===== config.mk =====
export PLATFORM = ihp-sg13g2
export DESIGN_NAME = zseq_flat
export DESIGN_NICKNAME = d
export VERILOG_FILES = /design/src/rtl/zseq_if.sv /design/src/rtl/zseq.sv /design/src/flat_wrapper.sv
export SDC_FILE = /design/constraint.sdc
export NUM_CORES = 1
export LEC_CHECK = 0
export ABC_AREA = 1
export CORE_MARGIN = 20
export CORE_UTILIZATION = 50
export DETAILED_ROUTE_END_ITERATION = 10
export DONT_BUFFER_PORTS = 1
export GPL_TIMING_DRIVEN = 0
export PLACE_DENSITY = 0.73
export SETUP_SLACK_MARGIN = 0.4
export SLEW_MARGIN = 20
export SYNTH_ARGS = -nofsm -noshare
export SYNTH_HDL_FRONTEND = slang
export SYNTH_SLANG_ARGS = --single-unit

===== constraint.sdc =====
create_clock -name CLK -period 1.5 [get_ports CLK]
set_clock_uncertainty 0.2 [all_clocks]
set_input_delay 0.15 -clock CLK [delete_from_list [all_inputs] [get_ports CLK]]
set_output_delay 0.15 -clock CLK [all_outputs]
set_load 0.02 [all_outputs]

===== src/rtl/zseq_if.sv =====
// zseq_if: instruction stream, register-file port and result stream of the
// zseq instruction sequencer.
// master: the sequencer side. slave: the environment side (instruction
// source, register file and result sink).
interface zseq_if;
  logic [7:0] INSTR;
  logic       INSTR_VALID;
  logic       INSTR_READY;
  logic [7:0] RF_IN;
  logic       RF_OPCODE;
  logic [1:0] RF_SEL;
  logic [7:0] RF_OUT;
  logic [7:0] RES;
  logic       RES_VALID;
  logic       RES_READY;
  logic       BUSY;
  logic       CARRY;

  modport master (
    input  INSTR, INSTR_VALID, RF_OUT, RES_READY,
    output INSTR_READY, RF_IN, RF_OPCODE, RF_SEL, RES, RES_VALID, BUSY, CARRY
  );

  modport slave (
    output INSTR, INSTR_VALID, RF_OUT, RES_READY,
    input  INSTR_READY, RF_IN, RF_OPCODE, RF_SEL, RES, RES_VALID, BUSY, CARRY
  );
endinterface


===== src/rtl/zseq.sv =====
// zseq: instruction sequencer in front of the 4x8 register file.
// It decodes LDI / MOV / ADD / OUT bytes from a valid/ready stream and drives
// the register file through RF_IN / RF_OPCODE / RF_SEL.
// Optional feature macro: ZSEQ_CARRY_EN. When it is defined, ADD records bit 8
// of its sum in CARRY. When it is undefined, no carry flop exists and CARRY
// is tied to 0.
module zseq (
  input  logic   CLK,
  input  logic   RST_N,
  zseq_if.master bus
);

  typedef enum logic [2:0] {
    ST_FETCH = 3'd0,
    ST_IMM   = 3'd1,
    ST_RDD   = 3'd2,
    ST_RDS   = 3'd3,
    ST_WB    = 3'd4,
    ST_EMIT  = 3'd5
  } state_t;

  localparam logic [1:0] OP_LDI = 2'd0;
  localparam logic [1:0] OP_MOV = 2'd1;
  localparam logic [1:0] OP_ADD = 2'd2;
  localparam logic [1:0] OP_OUT = 2'd3;

  state_t     state_r;
  state_t     state_next_s;
  logic [7:2] ir_r;          // the reserved bits [1:0] are never stored
  logic [7:0] a_r;
  logic [7:0] res_r;
  logic [1:0] op_s;
  logic [1:0] rd_s;
  logic [1:0] rs_s;
  logic [7:0] add_s;
  logic       ready_s;
  logic       instr_hs_s;
  logic [1:0] sel_s;
  logic       opcode_s;
  logic       res_valid_s;
  logic       unused_s;

  assign op_s = ir_r[7:6];
  assign rd_s = ir_r[5:4];
  assign rs_s = ir_r[3:2];

  // The reserved instruction bits carry no meaning.
  assign unused_s = ^bus.INSTR[1:0];

  // Ready is gated by RST_N so that it reads 0 for the whole reset.
  assign instr_hs_s = bus.INSTR_VALID & ready_s & RST_N;

`ifdef ZSEQ_CARRY_EN
  logic carry_s;
  logic carry_r;

  assign {carry_s, add_s} = {1'b0, a_r} + {1'b0, bus.RF_OUT};

  // The carry flag is updated by ADD only and holds through all other instructions.
  always_ff @(posedge CLK or negedge RST_N) begin
    if (!RST_N) begin
      carry_r <= 1'b0;
    end else if (state_r == ST_RDS && op_s == OP_ADD) begin
      carry_r <= carry_s;
    end else begin
      carry_r <= carry_r;
    end
  end

  assign bus.CARRY = carry_r;
`else
  assign add_s     = a_r + bus.RF_OUT;
  assign bus.CARRY = 1'b0;
`endif

  // State register. Reset aborts any instruction in flight.
  always_ff @(posedge CLK or negedge RST_N) begin
    if (!RST_N) begin
      state_r <= ST_FETCH;
    end else begin
      state_r <= state_next_s;
    end
  end

  // Next-state decode. FETCH decodes the incoming byte because IR is still loading.
  always_comb begin
    state_next_s = state_r;
    case (state_r)
      ST_FETCH: begin
        if (instr_hs_s) begin
          case (bus.INSTR[7:6])
            OP_LDI:  state_next_s = ST_IMM;
            OP_MOV:  state_next_s = ST_RDS;
            default: state_next_s = ST_RDD;
          endcase
        end else begin
          state_next_s = ST_FETCH;
        end
      end
      ST_IMM: begin
        if (instr_hs_s) begin
          state_next_s = ST_WB;
        end else begin
          state_next_s = ST_IMM;
        end
      end
      ST_RDD: begin
        if (op_s == OP_ADD) begin
          state_next_s = ST_RDS;
        end else begin
          state_next_s = ST_EMIT;
        end
      end
      ST_RDS:  state_next_s = ST_WB;
      ST_WB:   state_next_s = ST_FETCH;
      ST_EMIT: begin
        if (bus.RES_READY) begin
          state_next_s = ST_FETCH;
        end else begin
          state_next_s = ST_EMIT;
        end
      end
      default: state_next_s = ST_FETCH;
    endcase
  end

  // Output decode from registered state only. There is no path from inputs to these outputs.
  always_comb begin
    ready_s     = 1'b0;
    sel_s       = 2'd0;
    opcode_s    = 1'b0;
    res_valid_s = 1'b0;
    case (state_r)
      ST_FETCH: ready_s = 1'b1;
      ST_IMM:   ready_s = 1'b1;
      ST_RDD:   sel_s   = rd_s;
      ST_RDS:   sel_s   = rs_s;
      ST_WB: begin
        sel_s    = rd_s;
        opcode_s = 1'b1;
      end
      ST_EMIT:  res_valid_s = 1'b1;
      default: begin
        ready_s     = 1'b0;
        sel_s       = 2'd0;
        opcode_s    = 1'b0;
        res_valid_s = 1'b0;
      end
    endcase
  end

  // Datapath: instruction register, accumulator and the result byte latched for EMIT.
  always_ff @(posedge CLK or negedge RST_N) begin
    if (!RST_N) begin
      ir_r  <= 6'd0;
      a_r   <= 8'd0;
      res_r <= 8'd0;
    end else begin
      case (state_r)
        ST_FETCH: begin
          if (instr_hs_s) begin
            ir_r <= bus.INSTR[7:2];
          end else begin
            ir_r <= ir_r;
          end
        end
        ST_IMM: begin
          if (instr_hs_s) begin
            a_r <= bus.INSTR;
          end else begin
            a_r <= a_r;
          end
        end
        ST_RDD: begin
          a_r <= bus.RF_OUT;
          // RES only changes for OUT, so it stays quiet during ADD.
          if (op_s == OP_OUT) begin
            res_r <= bus.RF_OUT;
          end else begin
            res_r <= res_r;
          end
        end
        ST_RDS: begin
          if (op_s == OP_MOV) begin
            a_r <= bus.RF_OUT;
          end else begin
            a_r <= add_s;
          end
        end
        default: begin
          ir_r  <= ir_r;
          a_r   <= a_r;
          res_r <= res_r;
        end
      endcase
    end
  end

  assign bus.INSTR_READY = ready_s & RST_N;
  assign bus.RF_IN       = a_r;
  assign bus.RF_OPCODE   = opcode_s;
  assign bus.RF_SEL      = sel_s;
  assign bus.RES         = res_r;
  assign bus.RES_VALID   = res_valid_s;
  assign bus.BUSY        = (state_r != ST_FETCH);

endmodule


===== src/flat_wrapper.sv =====
// flat-port wrapper written by rule: the top's interface ports become plain ports
module zseq_flat 
  (CLK, RST_N, bus_INSTR, bus_INSTR_VALID, bus_RF_OUT, bus_RES_READY, bus_INSTR_READY, bus_RF_IN, bus_RF_OPCODE, bus_RF_SEL, bus_RES, bus_RES_VALID, bus_BUSY, bus_CARRY);
  zseq_if bus_i ();
  input  logic CLK;
  input  logic RST_N;
  input wire logic [$bits(bus_i.INSTR)-1:0] bus_INSTR;
  input wire logic [$bits(bus_i.INSTR_VALID)-1:0] bus_INSTR_VALID;
  input wire logic [$bits(bus_i.RF_OUT)-1:0] bus_RF_OUT;
  input wire logic [$bits(bus_i.RES_READY)-1:0] bus_RES_READY;
  output wire logic [$bits(bus_i.INSTR_READY)-1:0] bus_INSTR_READY;
  output wire logic [$bits(bus_i.RF_IN)-1:0] bus_RF_IN;
  output wire logic [$bits(bus_i.RF_OPCODE)-1:0] bus_RF_OPCODE;
  output wire logic [$bits(bus_i.RF_SEL)-1:0] bus_RF_SEL;
  output wire logic [$bits(bus_i.RES)-1:0] bus_RES;
  output wire logic [$bits(bus_i.RES_VALID)-1:0] bus_RES_VALID;
  output wire logic [$bits(bus_i.BUSY)-1:0] bus_BUSY;
  output wire logic [$bits(bus_i.CARRY)-1:0] bus_CARRY;
  assign bus_i.INSTR = bus_INSTR;
  assign bus_i.INSTR_VALID = bus_INSTR_VALID;
  assign bus_i.RF_OUT = bus_RF_OUT;
  assign bus_i.RES_READY = bus_RES_READY;
  assign bus_INSTR_READY = bus_i.INSTR_READY;
  assign bus_RF_IN = bus_i.RF_IN;
  assign bus_RF_OPCODE = bus_i.RF_OPCODE;
  assign bus_RF_SEL = bus_i.RF_SEL;
  assign bus_RES = bus_i.RES;
  assign bus_RES_VALID = bus_i.RES_VALID;
  assign bus_BUSY = bus_i.BUSY;
  assign bus_CARRY = bus_i.CARRY;
  zseq u_core (.CLK(CLK), .RST_N(RST_N), .bus(bus_i));
endmodule

==> results_dict.tcl, run 1 <==
set metrics [dict create \
    utilization 0.798 \
    finalNonFillerCells 272 \
    drt.antenna.violating_nets 0 \
    wl_metal3_um 3230 \
    fin_crit_ns 1.74 \
    worst_setup_path_end_kind "flop" \
    route.detailed.wl_per_inst_um 30.6 \
    path_buf_inv 2 \
    cap_violations 0 \
    seq_area_frac_synth 0.461 \
    power_leakage_nw 104 \
    drive_gt1_frac 0.279 \
    hold_depth 3 \
    ys_seq_elements 25 \
    drv_fanout 0 \
    syn_inst 180 \
    drc 0 \
    antenna_found_initial 0 \
    numPlacedInstances 187 \
    yosys_warnings 1 \
    area_growth_pct 48.2 \
    tapCellCount 0 \
    vias_per_cell 6.70 \
    synth_comb_area_leader "simple AND/OR/NAND/NOR gates" \
    ys_top_cells_by_area "dfrbpq_1 (46%), o21ai_1 (8.2%), nand2_1 (6.6%), inv_1 (5.1%), xor2_1 (4.9%)" \
    max_stage_delay_ns 0.24 \
    critPathKind "reg -> reg" \
    synth.area.mux_share 0.0342 \
    via_count 1823 \
    synth_compound_area_frac 0.180 \
    core_um2 4930 \
    failed_checks "setup timing" \
    reg2reg_depth 17 \
    fp-row-count 18 \
    slowest_stage "dfrbpq_2" \
    cpMostUsedCell "nand2_2" \
    htreeDepth 2 \
    place_congestion 0.529 \
    finalCritPeriodShare 1.16 \
    clock.fmax_ghz 0.573 \
    start_util 0.539 \
    track_usage 0.0785 \
    p_per_area_nw_per_um2 899 \
    rrSetupSlack_ns -0.24 \
    synth_top_area_frac 0.461 \
    fp.dieW_um 113 \
    nFillCells 179 \
    finalHoldViolations 0 \
    cts_buffers 5 \
    grt_pass1_wl_um 10800 \
    r2r_start "u_core.bus.RF_IN[1]$_DFFE_PN0P_" \
    required_ns 1.38 \
    slew_violations 0 \
    setup_ws_ns -0.244 \
    syn_nets 200 \
    port_buffers 0 \
    drt-metal2-wl_um 3970 \
    worstMarginPinSlew_ns 0.288 \
    r2r_end "u_core.bus.RF_IN[7]$_DFFE_PN0P_" \
    worstPathMaxFanout 4 \
    synth_top_cell_by_area "dfrbpq_1" \
    pin_count 43 \
    nNetsFinal 291 \
    cts_tree "built" \
    die-area_um2 12700 \
    n_antenna_cell 0 \
    dr_wl_metal4_um 1060 \
    synthDistinctLibCells 23 \
    grt_overflow_total 0 \
    synth.avg_cell_area_um2 14.8 \
    dr.pass1.iters 4 \
    synthXorXnorAreaFrac 0.0601 \
    cts.path.max_buffers 2 \
    min_to "u_core.state_r[2]$_DFF_PN0_" \
    cts_sinks 25 \
    hp-class "in -> reg" \
    dp.final_hpwl_um 4460 \
    drt_iter0_drc 194 \
    clk_latency_ns 0.20 \
    drt_wl_total_um 8330 \
    synth_common_cells "dfrbpq_1 (25), inv_1 (25), nand2_1 (24), o21ai_1 (24)" \
    clock-root-buffer "buf_4" \
    hold_start "RST_N" \
    ir_worst_vdd_v 0.00652 \
    path_cells "nor2_2 -> o21ai_1 -> buf_2 -> nand2_2 -> nand2_2 -> nand2_2 -> nand2_2 -> nand2_2 -> nand2_2 -> nand2_2 -> nand2_2 -> nand2_2 -> nand3_1 -> buf_1 -> nand4_1 -> nand3_1 -> a21oi_1" \
    rsz0062_at_grt "true" \
    netlist_area_um2 2660 \
    grt_max_degree 26 \
    setup_viol 8 \
    cpLargestDelayFamily "simple AND/OR/NAND/NOR gates" \
    status "finished, violations left" \
    relSlewSlack 0.885 \
    synth_ff_type "dfrbpq_1" \
    crit_arrival_ns 1.62 \
    synth-simple-area-share 0.194 \
    path_clk_slew_ns 0.05 \
    die_h_um 113 \
    startpoint_type "flop" \
    first_global_vias 1562 \
]
[report_power, final]
part           switching (mW)  internal [mW]
logic                   0.821          0.763
clock network           0.154          0.130
registers               0.311           1.36
[layout by cell type (no fill, tap or decap), types with 5 or more instances in the layout]
| master | count |
|---|---|
| dfrbpq_2 | 6 |
| xor2_1 | 9 |
| nand2_1 | 17 |
| a221oi_1 | 7 |
| dfrbpq_1 | 19 |
| buf_4 | 7 |
| o21ai_1 | 24 |
| buf_2 | 13 |
| dlygate4sd3_1 | 19 |
| a21oi_1 | 9 |
| buf_1 | 42 |
| nor2_2 | 9 |
| nand3_1 | 7 |
| a22oi_1 | 7 |
| buf_8 | 12 |
| inv_1 | 20 |
| mux2_1 | 5 |
| nand2_2 | 16 |
[metrics by stage]
stage	setup slack (ns)	hold slack, ns	area (µm²)	TNS [ns]	power (mW)
2_1_floorplan	0.0810	0.0470	2740	0	2.40
3_3_place_gp	-0.0277	0.0563	2740	-0.0277	2.59
3_5_place_dp	-0.0962	0.0585	2790	-0.263	2.66
4_1_cts	-0.0575	-0.101	3690	-0.0966	3.29
5_1_grt	-0.307	0.0361	3940	-1.34	3.70
6_report	-0.244	0.0376	3940	-0.809	3.54
[kinds of logic after synthesis]
group,count (synthesis)
buffers and inverters,31
AO/OA/AOI/OAI,47
flip-flops,25
XOR/XNOR,11
multiplexers,5
AND/OR/NAND/NOR,60
other,1
[flip-flops by register name, indices dropped and copies added, names as in the netlist]
signal	count
u_core.bus.RES	8
u_core.bus.RF_IN	8
u_core.ir_r	6
u_core.state_r	3
[worst max path at each step]
stage                     depth (start not counted)                             from                              end
after floorplan                                  17  u_core.bus.RF_IN[1]$_DFFE_PN0P_  u_core.bus.RF_IN[7]$_DFFE_PN0P_
final                                            17  u_core.bus.RF_IN[1]$_DFFE_PN0P_  u_core.bus.RF_IN[7]$_DFFE_PN0P_
after global placement                           17  u_core.bus.RF_IN[1]$_DFFE_PN0P_  u_core.bus.RF_IN[7]$_DFFE_PN0P_
after detailed placement                         16  u_core.bus.RF_IN[1]$_DFFE_PN0P_  u_core.bus.RF_IN[7]$_DFFE_PN0P_
after CTS                                        16  u_core.bus.RF_IN[0]$_DFFE_PN0P_  u_core.bus.RF_IN[7]$_DFFE_PN0P_
after global routing                             17  u_core.bus.RF_IN[1]$_DFFE_PN0P_  u_core.bus.RF_IN[7]$_DFFE_PN0P_
[layer usage]
layer,vias to the layer above,part of all wire,track usage
Metal2,833,0.48,0.221
Metal3,168,0.39,0.106
Metal4,10,0.13,0.00347
Metal1,812,-,-
Metal5,-,0.0085,0
[final cells by class]
cell class	count	area (µm²)	share of cell area
multi-input cells	123	1300	0.331
clock buffers	5	72.6	0.0184
plain buffers	6	94.3	0.0240
flip-flops and latches	25	1240	0.314
repair buffers	84	1040	0.265
inverters	25	165	0.0419
clock inverters	3	16.3	0.00415
tie cells	1	7.26	0.00184
[worst reg2reg max path, delay by kind of cell (launching register included)]
| family | cells | stage delay, ns |
|---|---|---|
| buf+inv | 2 | 0.19 |
| compound gates | 2 | 0.17 |
| simple gates | 13 | 0.82 |
| flops | 1 | 0.24 |
[timing repair]
item                                   4_1_cts  5_1_grt
resized for setup                           35       26
setup endpoints to repair                   28       52
endpoints found under the hold margin       50        2
hold buffers                                18        1
pin swaps                                   20       17
setup buffers                               42       12
Note: power is estimated with default switching activity, not from simulation.
==> run 2: changes to the inputs <==
Settings changed: BUFFER_PORTS_ARGS set to -buffer_cell sg13g2_buf_2, DONT_BUFFER_PORTS 1 to unset, PLACE_DENSITY 0.73 to 0.83, SLEW_MARGIN 20 to unset.
==> results_dict.tcl, run 2 (synthesized netlist as in run 1, its figures left out) <==
set metrics [dict create \
    ir_worst_vdd_v 0.00629 \
    worstMarginPinSlew_ns 0.239 \
    final_common_cell "buf_2" \
    p_per_area_nw_per_um2 894 \
    slew_violations 0 \
    hp-class "in -> reg" \
    path_clk_slew_ns 0.06 \
    finalCritPeriodShare 1.19 \
    vias_per_cell 6.68 \
    drv_fanout 0 \
    start_util 0.539 \
    place_congestion 0.522 \
    dp.final_hpwl_um 4780 \
    grt_pass1_wl_um 12400 \
    clock-root-buffer "buf_4" \
    nNetsFinal 339 \
    die_h_um 113 \
    worstPathMaxFanout 2 \
    drt_iter0_drc 243 \
    area_growth_pct 68.2 \
    tapCellCount 0 \
    numPlacedInstances 233 \
    rrSetupSlack_ns -0.29 \
    drc 0 \
    cap_violations 0 \
    drive_gt1_frac 0.381 \
    power_leakage_nw 83.5 \
    via_count 2139 \
    cts_tree "built" \
    relSlewSlack 0.905 \
    cts_buffers 5 \
    route.detailed.wl_per_inst_um 31.8 \
    multiInputGateArea_um2 1310 \
    hold_depth 3 \
    drt_wl_total_um 10200 \
    drt.antenna.violating_nets 0 \
    required_ns 1.36 \
    failed_checks "setup timing" \
    first_global_vias 1830 \
    pin_count 43 \
    antenna_found_initial 0 \
    fp-row-count 18 \
    crit_arrival_ns 1.65 \
    finalHoldViolations 0 \
    setup_ws_ns -0.291 \
    r2r_start "u_core.bus.RF_IN[0]$_DFFE_PN0P_" \
    status "finished, violations left" \
    finalNonFillerCells 320 \
    grt_overflow_total 0 \
    clk_latency_ns 0.21 \
    core_um2 4930 \
    setup_viol 9 \
    dr.pass1.iters 4 \
    reg2reg_depth 15 \
    cts_sinks 25 \
    nFillCells 137 \
    hold_start "bus_RES_READY" \
    htreeDepth 2 \
    track_usage 0.0903 \
    critPathKind "reg -> reg" \
    clock.fmax_ghz 0.558 \
    cts.path.max_buffers 2 \
    min_to "u_core.state_r[2]$_DFF_PN0_" \
    port_buffers 41 \
    startpoint_type "flop" \
    layout_common_cells "buf_2 (51), buf_1 (48), o21ai_1 (24), inv_1 (21)" \
    n_antenna_cell 0 \
    die-area_um2 12700 \
    fp.dieW_um 113 \
    holdWs_ns 0.0145 \
    register_area_um2 1240 \
    r2r_end "u_core.bus.RF_IN[5]$_DFFE_PN0P_" \
    worst_setup_path_end_kind "flop" \
    fin_crit_ns 1.79 \
    grt_max_degree 9 \
    rsz0062_at_grt "true" \
]
## run 2: worst max path at each step
stage / end / startpoint / cells after the start / slack (ns)
2_1_floorplan: u_core.bus.RF_IN[7]$_DFFE_PN0P_ / u_core.bus.RF_IN[1]$_DFFE_PN0P_ / 17 / 0.08
3_3_place_gp: u_core.bus.RF_IN[2]$_DFFE_PN0P_ / RST_N / 8 / -0.11
3_5_place_dp: u_core.bus.RF_IN[2]$_DFFE_PN0P_ / RST_N / 11 / -0.33
4_1_cts: u_core.bus.RF_IN[7]$_DFFE_PN0P_ / u_core.bus.RF_IN[0]$_DFFE_PN0P_ / 16 / -0.008
5_1_grt: u_core.bus.RF_IN[7]$_DFFE_PN0P_ / u_core.bus.RF_IN[0]$_DFFE_PN0P_ / 16 / -0.39
6_report: u_core.bus.RF_IN[5]$_DFFE_PN0P_ / u_core.bus.RF_IN[0]$_DFFE_PN0P_ / 15 / -0.29
## run 2: through the flow
| stage | power [mW] | setup WS [ns] | setup TNS, ns | area [µm²] | utilization |
|---|---|---|---|---|---|
| 2_1_floorplan | 2.40 | 0.0810 | 0 | 2740 | - |
| 3_3_place_gp | 2.79 | -0.106 | -0.388 | 3120 | 0.632 |
| 3_5_place_dp | 2.86 | -0.334 | -3.08 | 3200 | 0.649 |
| 4_1_cts | 3.56 | -0.00799 | -0.0102 | 4220 | 0.857 |
| 5_1_grt | 4.14 | -0.386 | -1.85 | 4470 | 0.906 |
| 6_report | 4.00 | -0.291 | -1.23 | 4470 | 0.906 |
## run 2: timing repair
action / in CTS / in global routing
gates resized for setup: 52 / 20
endpoints found under the setup margin: 29 / 31
setup buffers: 45 / 17
pin swaps: 12 / 14
gates cloned: 0 / 0
hold endpoints to repair: 20 / 0
hold buffers: 17 / 0
## run 2: critical path, cell delays in order, from the launching register on
cell	delay [ns]
dfrbpq_2	0.21
nand2_2	0.07
o21ai_1	0.16
nand2_1	0.11
nand2_2	0.06
nand2_2	0.06
nand2_2	0.06
nand2_2	0.05
nand2_2	0.05
buf_1	0.08
buf_1	0.09
buf_1	0.08
buf_1	0.07
xor2_1	0.12
o21ai_1	0.08
a22oi_1	0.11
## run 2: per-layer routing
layer | vias up | global-route usage | wire [µm]
Metal5 | - | 0 | 48
Metal4 | 16 | 0.00386 | 1540
Metal3 | 220 | 0.137 | 4010
Metal2 | 996 | 0.234 | 4590
Metal1 | 907 | - | -
## run 2: final cells by class
type | count | share of cell area
repair buffers | 132 | 0.351
flip-flops and latches | 25 | 0.276
multi-input cells | 123 | 0.294
plain buffers | 6 | 0.0211
inverters | 25 | 0.0357
tie cells | 1 | 0.00162
clock buffers | 5 | 0.0162
clock inverters | 3 | 0.00365
## run 2: where the power goes
group	switching (mW)	internal [mW]
Combinational	1.16	0.994
Sequential	0.185	1.36
Clock	0.173	0.130
==> run 3: changes to the inputs <==
Settings changed: ABC_AREA 1 to unset, BUFFER_PORTS_ARGS -buffer_cell sg13g2_buf_2 to -buffer_cell sg13g2_buf_1, PLACE_DENSITY 0.83 to 0.75.
==> results_dict.tcl, run 3 <==
set metrics [dict create \
    status "finished, final reports clean" \
    drv_fanout 0 \
    dr_wl_metal4_um 461 \
    synth_common_cells "dfrbpq_1 (25), o21ai_1 (20), nor2_1 (17)" \
    cts_buffers 5 \
    r2r_start "u_core.bus.RF_IN[0]$_DFFE_PN0P_" \
    hold_start "bus_RF_OUT[7]" \
    seq_area_frac_synth 0.412 \
    ys_top_cells_by_area "dfrbpq_1 (41%), mux2_1 (9.8%), o21ai_1 (6.1%), nor2_1 (4.2%), a21oi_1 (4.0%)" \
    wl_metal3_um 3100 \
    area_growth_pct 49.2 \
    synth.avg_cell_area_um2 15.2 \
    first_global_vias 1626 \
    fin_crit_ns 1.47 \
    antenna_found_initial 0 \
    clkPwrFrac 0.078 \
    power_switching_mw 1.19 \
    crit_arrival_ns 1.35 \
    synth_ff_type "dfrbpq_1" \
    drt-metal2-wl_um 4280 \
    clock-root-buffer "buf_4" \
    port_buffers 41 \
    reg2reg_depth 8 \
    syn_inst 195 \
    grt_pass1_wl_um 10500 \
    finalCritPeriodShare 0.981 \
    nNetsFinal 315 \
    required_ns 1.38 \
    max_stage_delay_ns 0.26 \
    ys_seq_elements 25 \
    cts_sinks 25 \
    finalNonFillerCells 296 \
    drt_iter0_drc 147 \
    drc 0 \
    synth_top_area_frac 0.412 \
    slowest_stage "a221oi_1" \
    worstPathMaxFanout 5 \
    top_layer "Metal4" \
    internal_power_mw 2.46 \
    worst_setup_path_end_kind "flop" \
    clk_latency_ns 0.20 \
    comb_power_share 0.512 \
    pin_count 43 \
    htreeDepth 2 \
    drive_gt1_frac 0.250 \
    path_clk_slew_ns 0.05 \
    via_count 1817 \
    final_common_cell "buf_1" \
    fin_area_um2 4430 \
    setup_viol 0 \
    p_per_area_nw_per_um2 824 \
    ir_worst_vdd_v 0.00590 \
    synth_compound_area_frac 0.158 \
    vias_per_cell 6.14 \
    synthDistinctLibCells 31 \
    rrSetupSlack_ns 0.03 \
    power_leakage_nw 110 \
    die_h_um 117 \
    cts.path.max_buffers 2 \
    die-area_um2 13700 \
    start_util 0.538 \
    multiInputGateArea_um2 1710 \
    hold_depth 2 \
    layout_common_cells "buf_1 (59), o21ai_1 (20), dfrbpq_1 (19), buf_8 (18), mux2_1 (16)" \
    synth_top_cell_by_area "dfrbpq_1" \
    syn_nets 215 \
    fp.dieW_um 117 \
    power_frac_seq 0.410 \
    synth-simple-area-share 0.244 \
    register_area_um2 1240 \
    cts_tree "built" \
    slew_violations 0 \
    dr.pass1.iters 4 \
    grt_overflow_total 0 \
    dp.final_hpwl_um 4660 \
    drt_wl_total_um 7840 \
    track_usage 0.0666 \
    nFillCells 221 \
    holdWs_ns 0.0186 \
    critPathKind "reg -> reg" \
    synth_comb_area_leader "simple AND/OR/NAND/NOR gates" \
    drt.antenna.violating_nets 0 \
    route.detailed.wl_per_inst_um 26.5 \
    finalHoldViolations 0 \
    synth.most_common_cell "dfrbpq_1" \
    core_um2 5520 \
    fp-row-count 19 \
    r2r_end "u_core.bus.RF_IN[4]$_DFFE_PN0P_" \
    relSlewSlack 0.897 \
    numPlacedInstances 243 \
    netlist_area_um2 2970 \
    synthXorXnorAreaFrac 0.0293 \
    sw_frac_of_total 0.327 \
    synth.area.mux_share 0.104 \
    tapCellCount 0 \
    path_cells "and2_1 -> a221oi_1 -> buf_1 -> o21ai_1 -> a21oi_1 -> nor3_2 -> xnor2_1 -> o21ai_1" \
    clock.fmax_ghz 0.680 \
    detailed_place.area_um2 3400 \
    n_antenna_cell 0 \
    cap_violations 0 \
    startpoint_type "flop" \
    yosys_warnings 1 \
    cpMostUsedCell "o21ai_1" \
    min_to "u_core.bus.RES[7]$_DFFE_PN0P_" \
    grt_max_degree 9 \
    rsz0062_at_grt "true" \
    hp-class "in -> reg" \
    place_congestion 0.506 \
    worstMarginPinSlew_ns 0.258 \
]
==> run 3: power by group through the flow <==
stage / Combinational [mW] / Sequential [mW] / Clock, mW
2_1_floorplan: 0.804 / 1.57 / 0
3_5_place_dp: 1.21 / 1.51 / 0
4_1_cts: 1.51 / 1.48 / 0.288
6_report: 1.87 / 1.50 / 0.286
5_1_grt: 1.99 / 1.52 / 0.313
3_3_place_gp: 1.18 / 1.50 / 0
==> run 3: worst max-delay path, delay by kind of cell, from the launching register on <==
kind	cells	cell delay, ns
AOI/OAI and AO/OA	4	0.54
xor gates and xnor gates	1	0.09
buffers and inverters	1	0.13
DFF	1	0.21
and+or+nand+nor	2	0.18
==> run 3: logic make-up after synthesis <==
kind of cell           Yosys count
AND/OR/NAND/NOR                 81
AO/OA/AOI/OAI                   47
flip-flops                      25
buffers and inverters           18
multiplexers                    17
XOR/XNOR                         6
other                            1
==> run 3: how the worst max path moves through the flow <==
stage | from | depth (start not counted) | endpoint
finish | u_core.bus.RF_IN[0]$_DFFE_PN0P_ | 8 | u_core.bus.RF_IN[4]$_DFFE_PN0P_
global route | u_core.bus.RF_IN[0]$_DFFE_PN0P_ | 7 | u_core.bus.RF_IN[3]$_DFFE_PN0P_
CTS | u_core.state_r[2]$_DFF_PN0_ | 7 | bus_RF_SEL[1]
detailed placement | RST_N | 8 | u_core.bus.RF_IN[7]$_DFFE_PN0P_
global placement | RST_N | 6 | u_core.bus.RF_IN[7]$_DFFE_PN0P_
floorplan | u_core.bus.RF_IN[0]$_DFFE_PN0P_ | 7 | u_core.bus.RF_IN[3]$_DFFE_PN0P_
==> run 3: area by class of cell <==
| cell class | instances | area share |
|---|---|---|
| Multi-Input combinational cell | 151 | 0.386 |
| Sequential cell | 25 | 0.279 |
| Tie cell | 1 | 0.00164 |
| Inverter | 9 | 0.0111 |
| Clock buffer | 5 | 0.0164 |
| Clock inverter | 3 | 0.00369 |
| Timing Repair Buffer | 93 | 0.258 |
| Buffer | 9 | 0.0442 |
==> run 3: timing repair <==
| item | 4_1_cts | 5_1_grt |
|---|---|---|
| endpoints found under the hold margin | 11 | 0 |
| hold buffers | 10 | 0 |
| endpoints found under the setup margin | 31 | 30 |
| resized for setup | 38 | 37 |
| pin swaps | 15 | 22 |
| setup buffers | 22 | 13 |
| cloned | 0 | 0 |
==> run 3: routing by layer <==
metal / track usage / vias to the layer above
Metal4: 0 / 0
Metal1: - / 896
Metal2: 0.176 / 842
Metal5: 0 / -
Metal3: 0.100 / 79
==> run 3: stage by stage <==
stage	util	total power [mW]	setup slack [ns]	TNS, ns
2_1_floorplan	-	2.37	0.194	0
6_report	0.803	3.65	0.0290	0
4_1_cts	0.732	3.27	0.110	0
3_3_place_gp	0.607	2.68	-0.307	-3.25
3_5_place_dp	0.616	2.72	-0.179	-1.10
5_1_grt	0.803	3.82	-0.0180	-0.0343
